==> src/rtl/prog_loader_if.sv <==
`default_nettype none
//==============================================================================
// Module      : prog_loader_if
// Description : Byte-stream input and instruction-memory write port of the
//               boot program loader, plus its boot status outputs.
// Revision    : 1.0 - initial release
//==============================================================================
interface prog_loader_if #(
    parameter int ADDR_WIDTH = 16
);
    logic [7:0]            rx_data;
    logic                  rx_valid;
    logic                  rx_ready;
    logic [ADDR_WIDTH-1:0] mem_addr;
    logic [31:0]           mem_wdata;
    logic                  mem_wr;
    logic                  cpu_reset;
    logic                  done;
    logic                  error;

    // Byte source / observer side
    modport master (
        output rx_data, rx_valid,
        input  rx_ready, mem_addr, mem_wdata, mem_wr, cpu_reset, done, error
    );

    // Loader side
    modport slave (
        input  rx_data, rx_valid,
        output rx_ready, mem_addr, mem_wdata, mem_wr, cpu_reset, done, error
    );
endinterface
`default_nettype wire

==> src/rtl/prog_loader.sv <==
`default_nettype none
//==============================================================================
// Module      : prog_loader
// Description : Loads a length-prefixed, XOR-checksummed byte image into
//               instruction memory and holds the CPU in reset until verified.
// Revision    : 1.0 - initial release
//==============================================================================
module prog_loader #(
    parameter int ADDR_WIDTH = 16,
    parameter int BASE_ADDR  = 0
) (
    input  wire             clk,
    input  wire             reset,
    prog_loader_if.slave    bus
);

    typedef enum logic [2:0] {
        S_LEN_LO = 3'd0,
        S_LEN_HI = 3'd1,
        S_DATA   = 3'd2,
        S_CSUM   = 3'd3,
        S_DONE   = 3'd4,
        S_ERROR  = 3'd5
    } state_t;

    localparam logic [ADDR_WIDTH-1:0] c_base_addr = ADDR_WIDTH'(BASE_ADDR);
    // Largest word count that fits between BASE_ADDR and the top of memory
    localparam logic [32:0] c_max_words =
        33'((64'd1 << (ADDR_WIDTH - 2)) - 64'(BASE_ADDR / 4));

    state_t                r_state;
    state_t                w_state_next;

    logic [15:0]           r_len;
    logic [15:0]           r_word_idx;
    logic [1:0]            r_lane;
    logic [23:0]           r_shift;
    logic [7:0]            r_xor;

    logic                  r_rx_ready;
    logic                  r_mem_wr;
    logic [ADDR_WIDTH-1:0] r_mem_addr;
    logic [31:0]           r_mem_wdata;
    logic                  r_cpu_reset;
    logic                  r_done;
    logic                  r_error;

    logic                  w_xfer;
    logic [15:0]           w_len_full;
    logic                  w_len_too_big;
    logic                  w_last_word;
    logic                  w_word_end;
    logic [ADDR_WIDTH-1:0] w_word_addr;

    assign w_xfer        = bus.rx_valid && r_rx_ready;
    assign w_len_full    = {bus.rx_data, r_len[7:0]};
    assign w_len_too_big = {17'd0, w_len_full} > c_max_words;
    assign w_last_word   = (r_word_idx == (r_len - 16'd1));
    assign w_word_end    = (r_lane == 2'd3);
    assign w_word_addr   = c_base_addr + ADDR_WIDTH'({r_word_idx, 2'b00});

    //--------------------------------------------------------------------------
    // State register
    //--------------------------------------------------------------------------
    always_ff @(posedge clk or posedge reset) begin
        if (reset) begin
            r_state <= S_LEN_LO;
        end else begin
            r_state <= w_state_next;
        end
    end

    //--------------------------------------------------------------------------
    // Next-state logic
    //--------------------------------------------------------------------------
    always_comb begin
        w_state_next = r_state;
        case (r_state)
            S_LEN_LO: begin
                if (w_xfer) begin
                    w_state_next = S_LEN_HI;
                end
            end
            S_LEN_HI: begin
                if (w_xfer) begin
                    if (w_len_too_big) begin
                        w_state_next = S_ERROR;
                    end else if (w_len_full == 16'd0) begin
                        w_state_next = S_CSUM;
                    end else begin
                        w_state_next = S_DATA;
                    end
                end
            end
            S_DATA: begin
                if (w_xfer && w_word_end && w_last_word) begin
                    w_state_next = S_CSUM;
                end
            end
            S_CSUM: begin
                if (w_xfer) begin
                    w_state_next = (bus.rx_data == r_xor) ? S_DONE : S_ERROR;
                end
            end
            S_DONE:  w_state_next = S_DONE;
            S_ERROR: w_state_next = S_ERROR;
            default: w_state_next = S_LEN_LO;
        endcase
    end

    //--------------------------------------------------------------------------
    // Datapath and registered outputs; status flags follow the next state so
    // they change in the cycle after the deciding transfer.
    //--------------------------------------------------------------------------
    always_ff @(posedge clk or posedge reset) begin
        if (reset) begin
            r_len       <= 16'd0;
            r_word_idx  <= 16'd0;
            r_lane      <= 2'd0;
            r_shift     <= 24'd0;
            r_xor       <= 8'd0;
            r_rx_ready  <= 1'b1;
            r_mem_wr    <= 1'b0;
            r_mem_addr  <= c_base_addr;
            r_mem_wdata <= 32'd0;
            r_cpu_reset <= 1'b1;
            r_done      <= 1'b0;
            r_error     <= 1'b0;
        end else begin
            r_rx_ready  <= (w_state_next != S_DONE) && (w_state_next != S_ERROR);
            r_done      <= (w_state_next == S_DONE);
            r_error     <= (w_state_next == S_ERROR);
            r_cpu_reset <= (w_state_next != S_DONE);
            r_mem_wr    <= 1'b0;

            if (w_xfer) begin
                case (r_state)
                    S_LEN_LO: begin
                        r_len[7:0] <= bus.rx_data;
                        r_xor      <= r_xor ^ bus.rx_data;
                    end
                    S_LEN_HI: begin
                        r_len[15:8] <= bus.rx_data;
                        r_xor       <= r_xor ^ bus.rx_data;
                    end
                    S_DATA: begin
                        r_xor  <= r_xor ^ bus.rx_data;
                        r_lane <= r_lane + 2'd1;
                        case (r_lane)
                            2'd0: r_shift[7:0]   <= bus.rx_data;
                            2'd1: r_shift[15:8]  <= bus.rx_data;
                            2'd2: r_shift[23:16] <= bus.rx_data;
                            default: begin
                                r_mem_wdata <= {bus.rx_data, r_shift};
                                r_mem_addr  <= w_word_addr;
                                r_mem_wr    <= 1'b1;
                                r_word_idx  <= r_word_idx + 16'd1;
                            end
                        endcase
                    end
                    default: ;
                endcase
            end
        end
    end

    assign bus.rx_ready  = r_rx_ready;
    assign bus.mem_wr    = r_mem_wr;
    assign bus.mem_addr  = r_mem_addr;
    assign bus.mem_wdata = r_mem_wdata;
    assign bus.cpu_reset = r_cpu_reset;
    assign bus.done      = r_done;
    assign bus.error     = r_error;

endmodule
`default_nettype wire
==> src/flat_wrapper.sv <==
// flat-port wrapper written by rule: the top's interface ports become plain ports
module prog_loader_flat 
#(
    parameter int ADDR_WIDTH = 16,
    parameter int BASE_ADDR  = 0
)
  (clk, reset, bus_rx_data, bus_rx_valid, bus_rx_ready, bus_mem_addr, bus_mem_wdata, bus_mem_wr, bus_cpu_reset, bus_done, bus_error);
  prog_loader_if #(.ADDR_WIDTH(ADDR_WIDTH)) bus_i ();
  input  wire clk;
  input  wire reset;
  input wire logic [$bits(bus_i.rx_data)-1:0] bus_rx_data;
  input wire logic [$bits(bus_i.rx_valid)-1:0] bus_rx_valid;
  output wire logic [$bits(bus_i.rx_ready)-1:0] bus_rx_ready;
  output wire logic [$bits(bus_i.mem_addr)-1:0] bus_mem_addr;
  output wire logic [$bits(bus_i.mem_wdata)-1:0] bus_mem_wdata;
  output wire logic [$bits(bus_i.mem_wr)-1:0] bus_mem_wr;
  output wire logic [$bits(bus_i.cpu_reset)-1:0] bus_cpu_reset;
  output wire logic [$bits(bus_i.done)-1:0] bus_done;
  output wire logic [$bits(bus_i.error)-1:0] bus_error;
  assign bus_i.rx_data = bus_rx_data;
  assign bus_i.rx_valid = bus_rx_valid;
  assign bus_rx_ready = bus_i.rx_ready;
  assign bus_mem_addr = bus_i.mem_addr;
  assign bus_mem_wdata = bus_i.mem_wdata;
  assign bus_mem_wr = bus_i.mem_wr;
  assign bus_cpu_reset = bus_i.cpu_reset;
  assign bus_done = bus_i.done;
  assign bus_error = bus_i.error;
  prog_loader #(.ADDR_WIDTH(ADDR_WIDTH), .BASE_ADDR(BASE_ADDR)) u_core (.clk(clk), .reset(reset), .bus(bus_i));
endmodule
==> config.mk <==
export PLATFORM = asap7
export DESIGN_NAME = prog_loader_flat
export DESIGN_NICKNAME = d
export VERILOG_FILES = /design/src/rtl/prog_loader_if.sv /design/src/rtl/prog_loader.sv /design/src/flat_wrapper.sv
export SDC_FILE = /design/constraint.sdc
export NUM_CORES = 1
export LEC_CHECK = 0
export ABC_AREA = 1
export BUFFER_PORTS_ARGS = -buffer_cell BUFx4_ASAP7_75t_R
export CORE_MARGIN = 0.5
export CORE_UTILIZATION = 40
export CORNER = BC
export DETAILED_ROUTE_END_ITERATION = 10
export PLACE_DENSITY = 0.65
export SETUP_SLACK_MARGIN = 30.0
export SLEW_MARGIN = 0
export SYNTH_ARGS = -nofsm -noshare
export SYNTH_HDL_FRONTEND = slang
export SYNTH_SLANG_ARGS = --single-unit
==> constraint.sdc <==
# times in ps, capacitances in fF
create_clock -name clk -period 500 [get_ports clk]
set_input_delay 100 -clock clk [delete_from_list [all_inputs] [get_ports clk]]
set_output_delay 100 -clock clk [all_outputs]
set_load 5 [all_outputs]
# == Word level (Yosys, flattened, before mapping) ==
# Index checks and enable logic that the tools add are counted.
# W data, S select, Z words.
# op_classes
n_addsub,3
magnitude_cmp,1
n_eq_ne,14
muxes,11
bitwise_logic,2
n_reduce_logical,17
# ops
cell,n
$pmux W3 S6,1
$add A16 B1 Y16 const B,1
$eq A16 B16 Y1,1
$gt A16 B15 Y1 const B,1
$logic_not A16 Y1,1
$sub A16 B1 Y16 const B,1
$mux W3,5
$eq A3 B3 Y1 const B,4
$reduce_and A3 Y1,4
$eq A8 B8 Y1,1
$reduce_and A2 Y1,4
$xor A8 B8 Y8,1
$eq A3 B2 Y1 const B,2
$ne A3 B3 Y1 const B,2
$reduce_or A3 Y1,2
$mux W1,5
$eq A2 B2 Y1 const B,2
$logic_and A1 B1 Y1,4
$eq A3 B1 Y1 const B,1
$logic_not A3 Y1,1
$add A2 B1 Y2 const B,1
$eq A2 B1 Y1 const B,1
$logic_not A2 Y1,1
$not A1 Y1,1
# totals
regBits,120
in_bits,11
output_inout_bits,53
elab_cells,64

# == Longest topological paths before layout ==
# Gate-level depths: netlist of the first run.
# logic_depth
ltp_word,7
depth_mapped,13

# == Worst setup path after synthesis of the first run ==
# No wires, ideal clock.
# synth_path
kind,input to register
start,input port bus_rx_valid
end,register u_core.r_word_idx[14]
t_arrival_ps,252.4
t_required_ps,485.3
path_slack_ps,232.9
stages,9
cell_sequence,INVx1 > NOR2x1 > NAND2x1 > NOR2x1 > BUFx2 > AND2x2 > NAND3x1 > NOR2x1 > XOR2x2
# synth_via
elab_chain_len,2
# synth_lines
item,line,rtl
"start, declared",flat_wrapper.sv:12,input wire logic [$bits(bus_i.rx_valid)-1:0] bus_rx_valid;
$logic_and A1 B1 Y1,prog_loader.sv:55,assign w_xfer = bus.rx_valid && r_rx_ready;
$reduce_and A3 Y1 (no line),--,
"end signal, assigned",prog_loader.sv:157,r_word_idx <= r_word_idx + 16'd1;
"end, declared",prog_loader.sv:35,logic [15:0] r_word_idx;
# Every way passes these cells.
# A chain may end at the register's enable or synchronous reset.

# == Final worst setup path of the first run ==
# Same ends and word-level chain as after synthesis.

==> results.md, run 1 <==
* Result of the run: completed
* Number of distinct library cells after synthesis at 33
* Worst Hold Slack at 41.7 ps
* # DRC at 0
* Ports at 64
* Async set-or-reset flop fraction in the synthesized netlist at between 90% and 100%
* H-tree depth reported by CTS at 4
* Insertion delay of the later-clocked pin in the worst-skew pair at 63 ps
* Leak pwr at roughly 66 nW
* Max-slew headroom at 56.9%
* Number of hold-slack violations in the final timing report at 0
* Total vias in the final route at 5999
* Internal power consumption at 0.503 mW
* TritonCTS clock tree: done
* HPWL Detailed at approximately 1.2 mm
* Clock sinks at 120
* Share of post-route cells with drive strength above 1 at 19.8%
* Reg-to-reg critical path endpoint: u_core.r_word_idx[14]$_DFFE_PP0P_
* Slew @ Worst Pin at between 100 and 150 ps
* Post-synthesis sequential area ratio at between 40 and 50%
* Top cells by area, synth: DFFASRHQNx1_ASAP7_75t_R 47%, NOR2x1_ASAP7_75t_R 11%, AO21x1_ASAP7_75t_R 8.3%
* CTS max path bufs at 2
* Max FO, Critical Path at 48
* Dominant register cell in the synthesized netlist: DFFASRHQNx1_ASAP7_75t_R
* Number of nets in the final layout at 868
* Combined global-route utilization of all metal layers at 7.66%
* Amount of wire on M4 after detailed routing at ~98 microns
* Area post-placement at 109 sq um
* Class of the most critical setup path: input pin to flop
* # placed instances at 952
* Largest net degree at the start of global routing at 53
* Area of the multi-input gates at about 43 sq um
* Post-layout instance count excluding filler cells at 984
* Sequential group share of total power at between 30% and 40%
* Gpl congestion at 0.546
* Total negative slack for setup checks at 0 ps
* Count of maximum capacitance violations at 0
* Vias per Instance at 6.10
* Final period demand of the worst path at 304 ps
* Full die area at 274 sq um
* Total of hold buffers inserted after clock tree synthesis at 0
* Core area at roughly 240 sq um
* Clock transition at the registers of the reported paths at 12 ps
* Number of stages on the worst hold path at 1
* Proportion of power drawn by the clock network at 58.8%
* Clock tree root driver cell: BUFx4_ASAP7_75t_R
* Number of warning messages in the yosys log at 1
* Synthesis-stage register bit count at 120
* Cell type with the highest aggregate area in the netlist: DFFASRHQNx1_ASAP7_75t_R
* Power density cells at 6160 mW/mm^2
* Comb pwr share at slightly above 4%
* Peak clock frequency supported by timing at 3290 MHz
* Sw Ratio at 28.8%
* Number of cells on the worst reg-to-reg path at 8
* Count of filler cells inserted in the layout at between 1000 and 1500
* Reg-to-Reg Start: u_core.bus.rx_ready$_DFF_PP1_
* Initial DRT Pass Iterations at 3
* Initial cell density of the core at 40.5%
* Hold WC Path Type: flop to flop
* Count of final setup violators at 0
* Global-route wire length before repair at between 2 and 3 mm
* # Post-CTS Setup Buffers at 0
* Number of global-route vias before repair at 5487
* Site Rows at 57
* Setup Skew at 5.08 ps
* Violation count after the first detailed-routing iteration at 168
* Arr. time, crit path at 348 ps
* Final critical-path share of the clock period at 60.7%
* Hold Crit Start: u_core.r_xor[7]$_DFFE_PP0P_
* Synthesis-to-layout area growth at 18.7%
* Count of mapped cells out of synthesis at 692
* M2 routed wirelength after detailed routing at ~700 microns
* Number of diodes at 0
* Post-DR wirelength/cell at 1.69 microns
* Horizontal die dimension at 16.5 microns
* Reg2reg setup slack at approximately 210 ps
* Setup repair after global routing missed its margin: no
* M3 Wirelength at around 810 microns
* Num CTS Buffers at 17
* CP Launch Type: input pin
* Worst IR Drop VDD at about 2.1 mV
* Count of antenna-violating nets left after detailed routing at 0
* Number of gates given a new drive strength after cts at 0
* Final instance area at 115 sq um
* Area of the mapped netlist at 96.7 sq um
* Cell types with the highest counts after synthesis: 120 x DFFASRHQNx1_ASAP7_75t_R, 120 x NOR2x1_ASAP7_75t_R, 110 x INVx1_ASAP7_75t_R, 92 x AO21x1_ASAP7_75t_R, 45 x NAND2x1_ASAP7_75t_R
* Endpoint kind of the worst setup timing path: flop
* Data required time of the critical path at 544 ps
* Area taken by flip-flops and latches at approximately 45 sq um
* Synth top area share at 47.0%
* Mean instance size in the synthesized netlist at 0.140 sq um
* Height of the chip at 16.5 microns
* DRT Wirelength at 1.66 mm
* Total congestion overflow after global routing at 0
* Number of port buffers at 61
* Number of max-slew violations in the final report at 0
* Switching pwr at 0.203 mW
* Worst min-delay path endpoint: u_core.r_xor[7]$_DFFE_PP0P_
## logic make-up (layout without fill, tap and decap cells)
logic type | count (synthesis) | count (layout) | synth area share, %
buffers and inverters | 152 | 210 | 8.41
other | 2 | 122 | 0.0905
XOR/XNOR | 30 | 30 | 4.98
AO/OA/AOI/OAI | 137 | 137 | 13.7
AND/OR/NAND/NOR | 251 | 251 | 25.8
flip-flops | 120 | 120 | 47.0
## per-stage QoR
stage	power, mW	utilization (%)	worst slack, ps
2_1_floorplan	0.295	-	86.2
3_3_place_gp	0.297	45.7	170
3_5_place_dp	0.297	45.7	171
4_1_cts	0.711	48.1	225
5_1_grt	0.726	48.1	191
6_report	0.706	48.1	196
## layout make-up
class                      instances  area share (%)
tap                              114            2.90
timing repair buffer              66            5.96
tie                              122            4.65
clock inverter                    13            1.70
sequential                       120            39.6
clock buffer                      19            3.34
multi-input combinational        418            37.5
inverter                         112            4.33
## power by group through the flow
stage	clock network [mW]	registers (mW)	logic [mW]
after floorplan	0	0.271	0.0233
after global placement	0	0.268	0.0287
after detailed placement	0	0.268	0.0287
after CTS	0.420	0.262	0.0287
after global routing	0.433	0.262	0.0310
final	0.415	0.262	0.0287
## layout by cell type (no fill, tap or decap), drive strengths merged
cell and n:
AO22 1, NOR3 8, XOR2 26, AND3 17, INV 122, NOR2 125
AND5 1, AOI21 24, OAI21 14, CKINVDC 3, NAND3 22, AND2 23
OR3 1, BUF 85, OA21 5, OR2 3, NAND2 48, OAI22 1
XNOR2 4, OR4 1, AND4 2, DFFASRHQN 120, TIEHI 120, AO21 92
TIELO 2
## routing by layer
metal	track usage (%)	vias to the layer above	part of all wire, %
M7	0	-	0
M6	0	0	0
M5	1.94	0	2.5
M4	2.28	56	5.9
M3	14.2	229	49
M2	19.4	3378	43
M1	-	2336	-
## state kept, by name (all words and copies together), names as in the netlist, 2 cells and up
signal                flops
u_core.bus.mem_wdata     32
u_core.r_shift           24
u_core.r_len             16
u_core.r_word_idx        16
u_core.bus.mem_addr      14
u_core.r_xor              8
u_core.r_state            3
u_core.r_lane             2
## worst max path at each step
stage,to,slack [ps],cells after the start,start
after detailed placement,u_core.r_word_idx[14]$_DFFE_PP0P_,171,10,bus_rx_valid
after global placement,u_core.r_word_idx[14]$_DFFE_PP0P_,170,10,bus_rx_valid
after global routing,u_core.r_word_idx[14]$_DFFE_PP0P_,191,10,bus_rx_valid
after CTS,u_core.bus.done$_DFF_PP0_,225,11,u_core.r_len[0]$_DFFE_PP0P_
final,u_core.r_word_idx[14]$_DFFE_PP0P_,196,10,bus_rx_valid
after floorplan,u_core.bus.cpu_reset$_DFF_PP1_,86,1,reset
## critical path, stage by stage
cell                 delay (ps)
BUFx4_ASAP7_75t_R            16
INVx1_ASAP7_75t_R             7
NOR2x1_ASAP7_75t_R           28
NAND2x1_ASAP7_75t_R          18
NOR2x1_ASAP7_75t_R           11
BUFx6f_ASAP7_75t_R           21
AND2x2_ASAP7_75t_R           40
NAND3x1_ASAP7_75t_R          23
NOR2x1_ASAP7_75t_R           21
XOR2x2_ASAP7_75t_R           27
Power figures use the tool's default switching activity.
==> inputs of run 2 (changes only) <==
--- a/config.mk
+++ b/config.mk
@@ -11,7 +11,7 @@
 export CORE_UTILIZATION = 40
 export CORNER = BC
 export DETAILED_ROUTE_END_ITERATION = 10
-export PLACE_DENSITY = 0.65
+export PLACE_DENSITY = 0.67
 export SETUP_SLACK_MARGIN = 30.0
 export SLEW_MARGIN = 0
 export SYNTH_ARGS = -nofsm -noshare
==> constraint.sdc (replaced) <==
# times in ps, capacitances in fF
create_clock -name clk -period 265 [get_ports clk]
set_input_delay 53 -clock clk [delete_from_list [all_inputs] [get_ports clk]]
set_output_delay 53 -clock clk [all_outputs]
set_load 5 [all_outputs]
==> run 2 against run 1 <==
Compared with the run above: design area rose by 2.2%; combinational power grew 98%; clock skew down 0.33 ps; critical endpoint is now u_core.bus.done$_DFF_PP0_.
==> results.md, run 2 (synthesis results as in run 1) <==
* # placed instances at 968
* Arr. time, crit path at 277 ps
* CP Launch Type: flop
* Number of hold-slack violations in the final timing report at 0
* Count of antenna-violating nets left after detailed routing at 0
* Reg2reg setup slack at 34 ps
* Area taken by flip-flops and latches at 45.5 sq um
* Count of final setup violators at 0
* Clock tree root driver cell: BUFx4_ASAP7_75t_R
* Reg-to-reg critical path endpoint: u_core.bus.done$_DFF_PP0_
* Insertion delay of the later-clocked pin in the worst-skew pair at about 63 ps
* Class of the most critical setup path: flop to flop
* Initial DRT Pass Iterations at 6
* Number of port buffers at between 60 and 70
* Total congestion overflow after global routing at 0
* Total of hold buffers inserted after clock tree synthesis at 0
* Height of the chip at 16.5 microns
* Combined global-route utilization of all metal layers at 7.74%
* Power density cells at 10900 mW/mm^2
* M2 routed wirelength after detailed routing at 676 microns
* DRT Wirelength at 1.68 mm
* Core area at 239 sq um
* Peak clock frequency supported by timing at 4330 MHz
* Clock sinks at 120
* Max layer used: M5
* Site Rows at 57
* Data required time of the critical path at 311 ps
* Post-layout instance count excluding filler cells at 1015
* TritonCTS clock tree: done
* Comb pwr share at 4.5%
* Final period demand of the worst path at 231 ps
* Synthesis-to-layout area growth at 21.2%
* Total vias in the final route at ~6200
* Sw Ratio at between 20% and 30%
* Reg-to-Reg Start: u_core.r_len[0]$_DFFE_PP0P_
* Hold WC Path Type: input pin to flop
* Largest net degree at the start of global routing at 53
* Share of post-route cells with drive strength above 1 at 23.0%
* Worst IR Drop VDD at 4.50 mV
* Clock transition at the registers of the reported paths at 13 ps
* Number of nets in the final layout at 900
* Most used cells in the layout excluding fill and tap cells: 120 x DFFASRHQNx1_ASAP7_75t_R, 120 x TIEHIx1_ASAP7_75t_R, 118 x NOR2x1_ASAP7_75t_R, 108 x INVx1_ASAP7_75t_R, 92 x AO21x1_ASAP7_75t_R
* Count of maximum capacitance violations at 0
* Violation count after the first detailed-routing iteration at 116
* Final critical-path share of the clock period at 87.2%
* Max-slew headroom at 62.8%
* Flip-flop count of the largest register, all copies and words added at 32
* Global-route wire length before repair at 2.78 mm
* # DRC at 0
* Setup Skew at 4.75 ps
* Number of max-slew violations in the final report at 0
* Sequential group share of total power at between 30% and 40%
* Endpoint kind of the worst setup timing path: flop
* Amount of wire on M4 after detailed routing at 111 microns
* Post-DR wirelength/cell at 1.65 microns
* Number of global-route vias before repair at 5797
* Setup repair after global routing missed its margin: yes
* Number of diodes at 0
* Switching pwr at 0.364 mW
* Num CTS Buffers at 17
* H-tree depth reported by CTS at 4
* CTS max path bufs at 2
* Leak pwr at ~70 nW
* M3 Wirelength at about 850 microns
* Result of the run: completed
* Initial cell density of the core at 40.5%
* Number of cells on the worst reg-to-reg path at 12
* Ports at between 60 and 70
* Proportion of power drawn by the clock network at 56.8%
* Vias per Instance at 6.09
* Number of stages on the worst hold path at 2
* Worst min-delay path endpoint: u_core.r_shift[14]$_DFFE_PP0P_
* HPWL Detailed at 1.22 mm
* Total negative slack for setup checks at 0 ps
* Max FO, Critical Path at 3
* Full die area at between 200 and 300 sq um
* Horizontal die dimension at 16.5 microns
* Internal power consumption at 0.912 mW
* Gpl congestion at around 0.53
* Count of filler cells inserted in the layout at 1264
* Area of the multi-input gates at 43.2 sq um
* Hold Crit Start: bus_rx_data[6]
* Slew @ Worst Pin at 119 ps
-- run 2: worst max-delay path: stages, from the launching register on --
cell                     delay [ps]
DFFASRHQNx1_ASAP7_75t_R          49
BUFx3_ASAP7_75t_R                19
AND2x2_ASAP7_75t_R               15
NAND2x1_ASAP7_75t_R              12
BUFx3_ASAP7_75t_R                18
NAND2x1_ASAP7_75t_R               8
NOR2x1_ASAP7_75t_R                9
NOR2x1_ASAP7_75t_R               13
NAND3x1_ASAP7_75t_R              17
NOR2x1_ASAP7_75t_R               14
NAND3x1_ASAP7_75t_R              15
OAI21x1_ASAP7_75t_R              14
NOR2x2_ASAP7_75t_R                8
-- run 2: worst max path at each step --
stage               cells past startpoint                        endpoint                   startpoint
floorplan                              12       u_core.bus.done$_DFF_PP0_  u_core.r_len[0]$_DFFE_PP0P_
finish                                 12       u_core.bus.done$_DFF_PP0_  u_core.r_len[0]$_DFFE_PP0P_
global placement                       11       u_core.bus.done$_DFF_PP0_  u_core.r_len[3]$_DFFE_PP0P_
CTS                                    12       u_core.bus.done$_DFF_PP0_  u_core.r_len[1]$_DFFE_PP0P_
detailed placement                     11  u_core.bus.cpu_reset$_DFF_PP1_  u_core.r_len[3]$_DFFE_PP0P_
global route                           11  u_core.bus.cpu_reset$_DFF_PP1_  u_core.r_len[1]$_DFFE_PP0P_
-- run 2: repair_timing --
action                                 4_1_cts  5_1_grt
resized for setup                            2        1
pin swaps                                    2        5
endpoints found under the hold margin        0        0
setup endpoints to repair                    5        5
setup buffers                                7        9
-- run 2: cell type report --
type	count	area share [%]
clock buffers	18	3.02
clock inverters	13	1.17
inverters	112	4.23
multi-input cells	418	36.9
flip-flops and latches	120	38.8
well taps	114	2.84
tie cells	122	4.55
repair buffers	98	8.52
-- run 2: per-stage QoR --
stage | cell area, sq um | hold WS (ps) | utilization [%] | power, mW | setup slack [ps]
global placement | 111 | 41.3 | 46.4 | 0.563 | 21.7
CTS | 116 | 15.6 | 48.8 | 1.28 | 30.4
finish | 117 | 17.0 | 49.1 | 1.28 | 33.9
detailed placement | 111 | 41.8 | 46.4 | 0.563 | 18.1
floorplan | 102 | 40.4 | - | 0.552 | 28.5
global route | 117 | 14.1 | 49.1 | 1.31 | 25.6
-- run 2: power groups by stage --
| stage | Sequential, mW | Combinational (mW) | Clock [mW] |
|---|---|---|---|
| floorplan | 0.509 | 0.0439 | 0 |
| global placement | 0.506 | 0.0569 | 0 |
| detailed placement | 0.506 | 0.0568 | 0 |
| CTS | 0.495 | 0.0569 | 0.732 |
| global route | 0.495 | 0.0613 | 0.754 |
| finish | 0.495 | 0.0569 | 0.724 |
-- run 2: routing by layer --
layer | track usage, % | vias up
M1 | - | 2399
M2 | 18.2 | 3430
M3 | 15.6 | 289
M4 | 2.06 | 61
M5 | 2.08 | 0
M6 | 0 | 0
M7 | 0 | -
==> inputs of run 3 (changes only) <==
--- a/config.mk
+++ b/config.mk
@@ -7,11 +7,10 @@
 export LEC_CHECK = 0
 export ABC_AREA = 1
 export BUFFER_PORTS_ARGS = -buffer_cell BUFx4_ASAP7_75t_R
-export CORE_MARGIN = 0.5
 export CORE_UTILIZATION = 40
 export CORNER = BC
 export DETAILED_ROUTE_END_ITERATION = 10
-export PLACE_DENSITY = 0.67
+export PLACE_DENSITY = 0.72
 export SETUP_SLACK_MARGIN = 30.0
 export SLEW_MARGIN = 0
 export SYNTH_ARGS = -nofsm -noshare
==> constraint.sdc (replaced) <==
# times in ps, capacitances in fF
create_clock -name clk -period 265 [get_ports clk]
set_input_delay 53 -clock clk [delete_from_list [all_inputs] [get_ports clk]]
set_output_delay 53 -clock clk [all_outputs]
set_load 1 [all_outputs]
==> run 3 against run 2 <==
Compared with the run above: sequential share of layout area down 0.46 points; design area up 1.2%; routed wire length is 5.1% higher; largest power group unchanged.
==> results.md, run 3 (synthesis results as in run 1) <==
* Result of the run: completed
* Final critical-path share of the clock period at 87.6%
* Gpl congestion at 0.565
* Core area at 239 sq um
* Max FO, Critical Path at 5
* Depth of the critical timing path with buffers and inverters included at 12
* Height of the chip at 17.5 microns
* Arr. time, crit path at 279 ps
* Final core utilization at roughly 50%
* Number of global-route vias before repair at 5728
* Full die area at approximately 300 sq um
* Number of hold-slack violations in the final timing report at 0
* Largest net degree at the start of global routing at 35
* Total of hold buffers inserted after clock tree synthesis at 0
* Delay of the slowest critical-path stage at 49 ps
* Count of maximum capacitance violations at 0
* Max-slew headroom at 76.5%
* Clock transition at the registers of the reported paths at about 12 ps
* DRT Wirelength at between 1.5 and 2 mm
* Vias per Instance at 6.09
* Number of max-slew violations in the final report at 0
* Num CTS Buffers at 17
* Share of post-route cells with drive strength above 1 at 23.9%
* Worst IR Drop VDD at 3.90 mV
* Synthesis-to-layout area growth at 22.7%
* Slowest CP cell: DFFASRHQNx1_ASAP7_75t_R
* Insertion delay of the later-clocked pin in the worst-skew pair at around 63 ps
* Count of antenna-violating nets left after detailed routing at 0
* Clock sinks at 120
* Most used cells in the layout excluding fill and tap cells: 120 x DFFASRHQNx1_ASAP7_75t_R, 120 x TIEHIx1_ASAP7_75t_R, 116 x NOR2x1_ASAP7_75t_R, 109 x INVx1_ASAP7_75t_R, 92 x AO21x1_ASAP7_75t_R
* Combined global-route utilization of all metal layers at 7.19%
* Site Rows at 57
* CP Launch Type: flop
* TritonCTS clock tree: done
* Slew @ Worst Pin at 75.3 ps
* Violation count after the first detailed-routing iteration at 175
* Class of the most critical setup path: flop to flop
* Clock tree root driver cell: BUFx4_ASAP7_75t_R
* Setup repair after global routing missed its margin: yes
* CTS max path bufs at 2
* Power density cells at between 10000 and 15000 mW/mm^2
* Leak pwr at 70.6 nW
* Ports at 64
* Total negative slack for setup checks at 0 ps
* CP Cell Sequence: BUFx3, AND2x2, NAND2x2, NOR2x2, NOR2x1, XOR2x2, INVx1, NAND2x1, NOR2x1, NAND3x1, OAI21x1, NOR2x2
* Total power of the final layout at 1.31 mW
* Number of buffer and inverter instances along the worst setup path at 2
* Count of final setup violators at 0
* Number of nets in the final layout at 906
* Endpoint kind of the worst setup timing path: flop
* Final period demand of the worst path at about 230 ps
* Dpl ws at between 15 and 20 ps
* Worst path setup slack after routing at around 33 ps
* Initial DRT Pass Iterations at 4
* Number of diodes at 0
* # DRC at 0
* Global-route wire length before repair at 2.81 mm
* Number of cells on the worst reg-to-reg path at 12
* Flip-flop count of the largest register, all copies and words added at 32
* Hold WC Path Type: input pin to asynchronous set/reset pin
* Setup Skew at 4.68 ps
* Peak clock frequency supported by timing at 4310 MHz
* H-tree depth reported by CTS at 4
* Post-DR wirelength/cell at 1.73 microns
* Total congestion overflow after global routing at 0
* Number of port buffers at slightly above 60
* Top delay family on crit path: simple AND/OR/NAND/NOR gates
* Horizontal die dimension at 17.5 microns
* Data required time of the critical path at 312 ps
* HPWL Detailed at 1.28 mm
* Total vias in the final route at 6221
* Initial cell density of the core at around two fifths
-- run 3: cell types whose count changed in the layout (fill, tap and decap cells not counted), sizes merged --
cell / delta
INV: -2
CKINVDC: +3
BUF: +6
-- run 3: layer usage --
| layer | part of all wire (%) | GRT usage [%] | wire [microns] |
|---|---|---|---|
| M7 | 0 | 0 | 0 |
| M6 | 0 | 0 | 0 |
| M5 | 2.9 | 1.99 | 52 |
| M4 | 8.9 | 2.17 | 157 |
| M3 | 52 | 14.7 | 911 |
| M2 | 36 | 16.4 | 641 |
-- run 3: timing repair --
item                       4_1_cts  5_1_grt
gates resized for setup          4        4
pin swaps                        1        5
gates cloned                     0        0
setup buffers                    5       15
setup endpoints to repair        8        6
-- run 3: per-stage QoR --
| stage | std cells | hold slack, ps | cell area (sq um) |
|---|---|---|---|
| 6_report | 1022 | 8.77 | 119 |
| 5_1_grt | 1022 | 7.71 | 119 |
| 4_1_cts | 1007 | 8.95 | 117 |
| 3_5_place_dp | 970 | 41.9 | 111 |
| 3_3_place_gp | 970 | 41.3 | 111 |
| 2_1_floorplan | 812 | 40.4 | 102 |
-- run 3: worst register-to-register path: cells and delay by family (launching register included) --
family	cells	stage delay [ps]
AOI/OAI and AO/OA	1	14
xor gates and xnor gates	1	26
buffers and inverters	2	29
DFF	1	49
and+or+nand+nor	8	97
-- run 3: final cells by class --
class | count | area [sq um]
Sequential cell | 120 | 45.5
Tie cell | 122 | 5.34
Tap cell | 114 | 3.32
Fill cell | 1202 | 120
Clock inverter | 14 | 2.23
Inverter | 112 | 4.94
Timing Repair Buffer | 104 | 10.2
Clock buffer | 18 | 3.60
Multi-Input combinational cell | 418 | 43.4
-- run 3: where the power goes --
part | switching [mW] | internal [mW]
clock network | 0.342 | 0.422
logic | 0.0428 | 0.0118
registers | 0.000928 | 0.494
-- run 3: path summary, 6_finish.rpt --
check                                            start                        endpoint  slack (ps)
min in group clk                        bus_rx_data[2]  u_core.r_shift[10]$_DFFE_PP0P_          17
hold / removal                                   reset   u_core.r_shift[6]$_DFFE_PP0P_           9
max in group asynchronous                        reset  u_core.bus.cpu_reset$_DFF_PP1_         184
setup / recovery           u_core.r_len[0]$_DFFE_PP0P_       u_core.bus.done$_DFF_PP0_          33
hold reg to reg            u_core.r_xor[2]$_DFFE_PP0P_     u_core.r_xor[2]$_DFFE_PP0P_          42
setup reg to reg           u_core.r_len[0]$_DFFE_PP0P_       u_core.bus.done$_DFF_PP0_          33
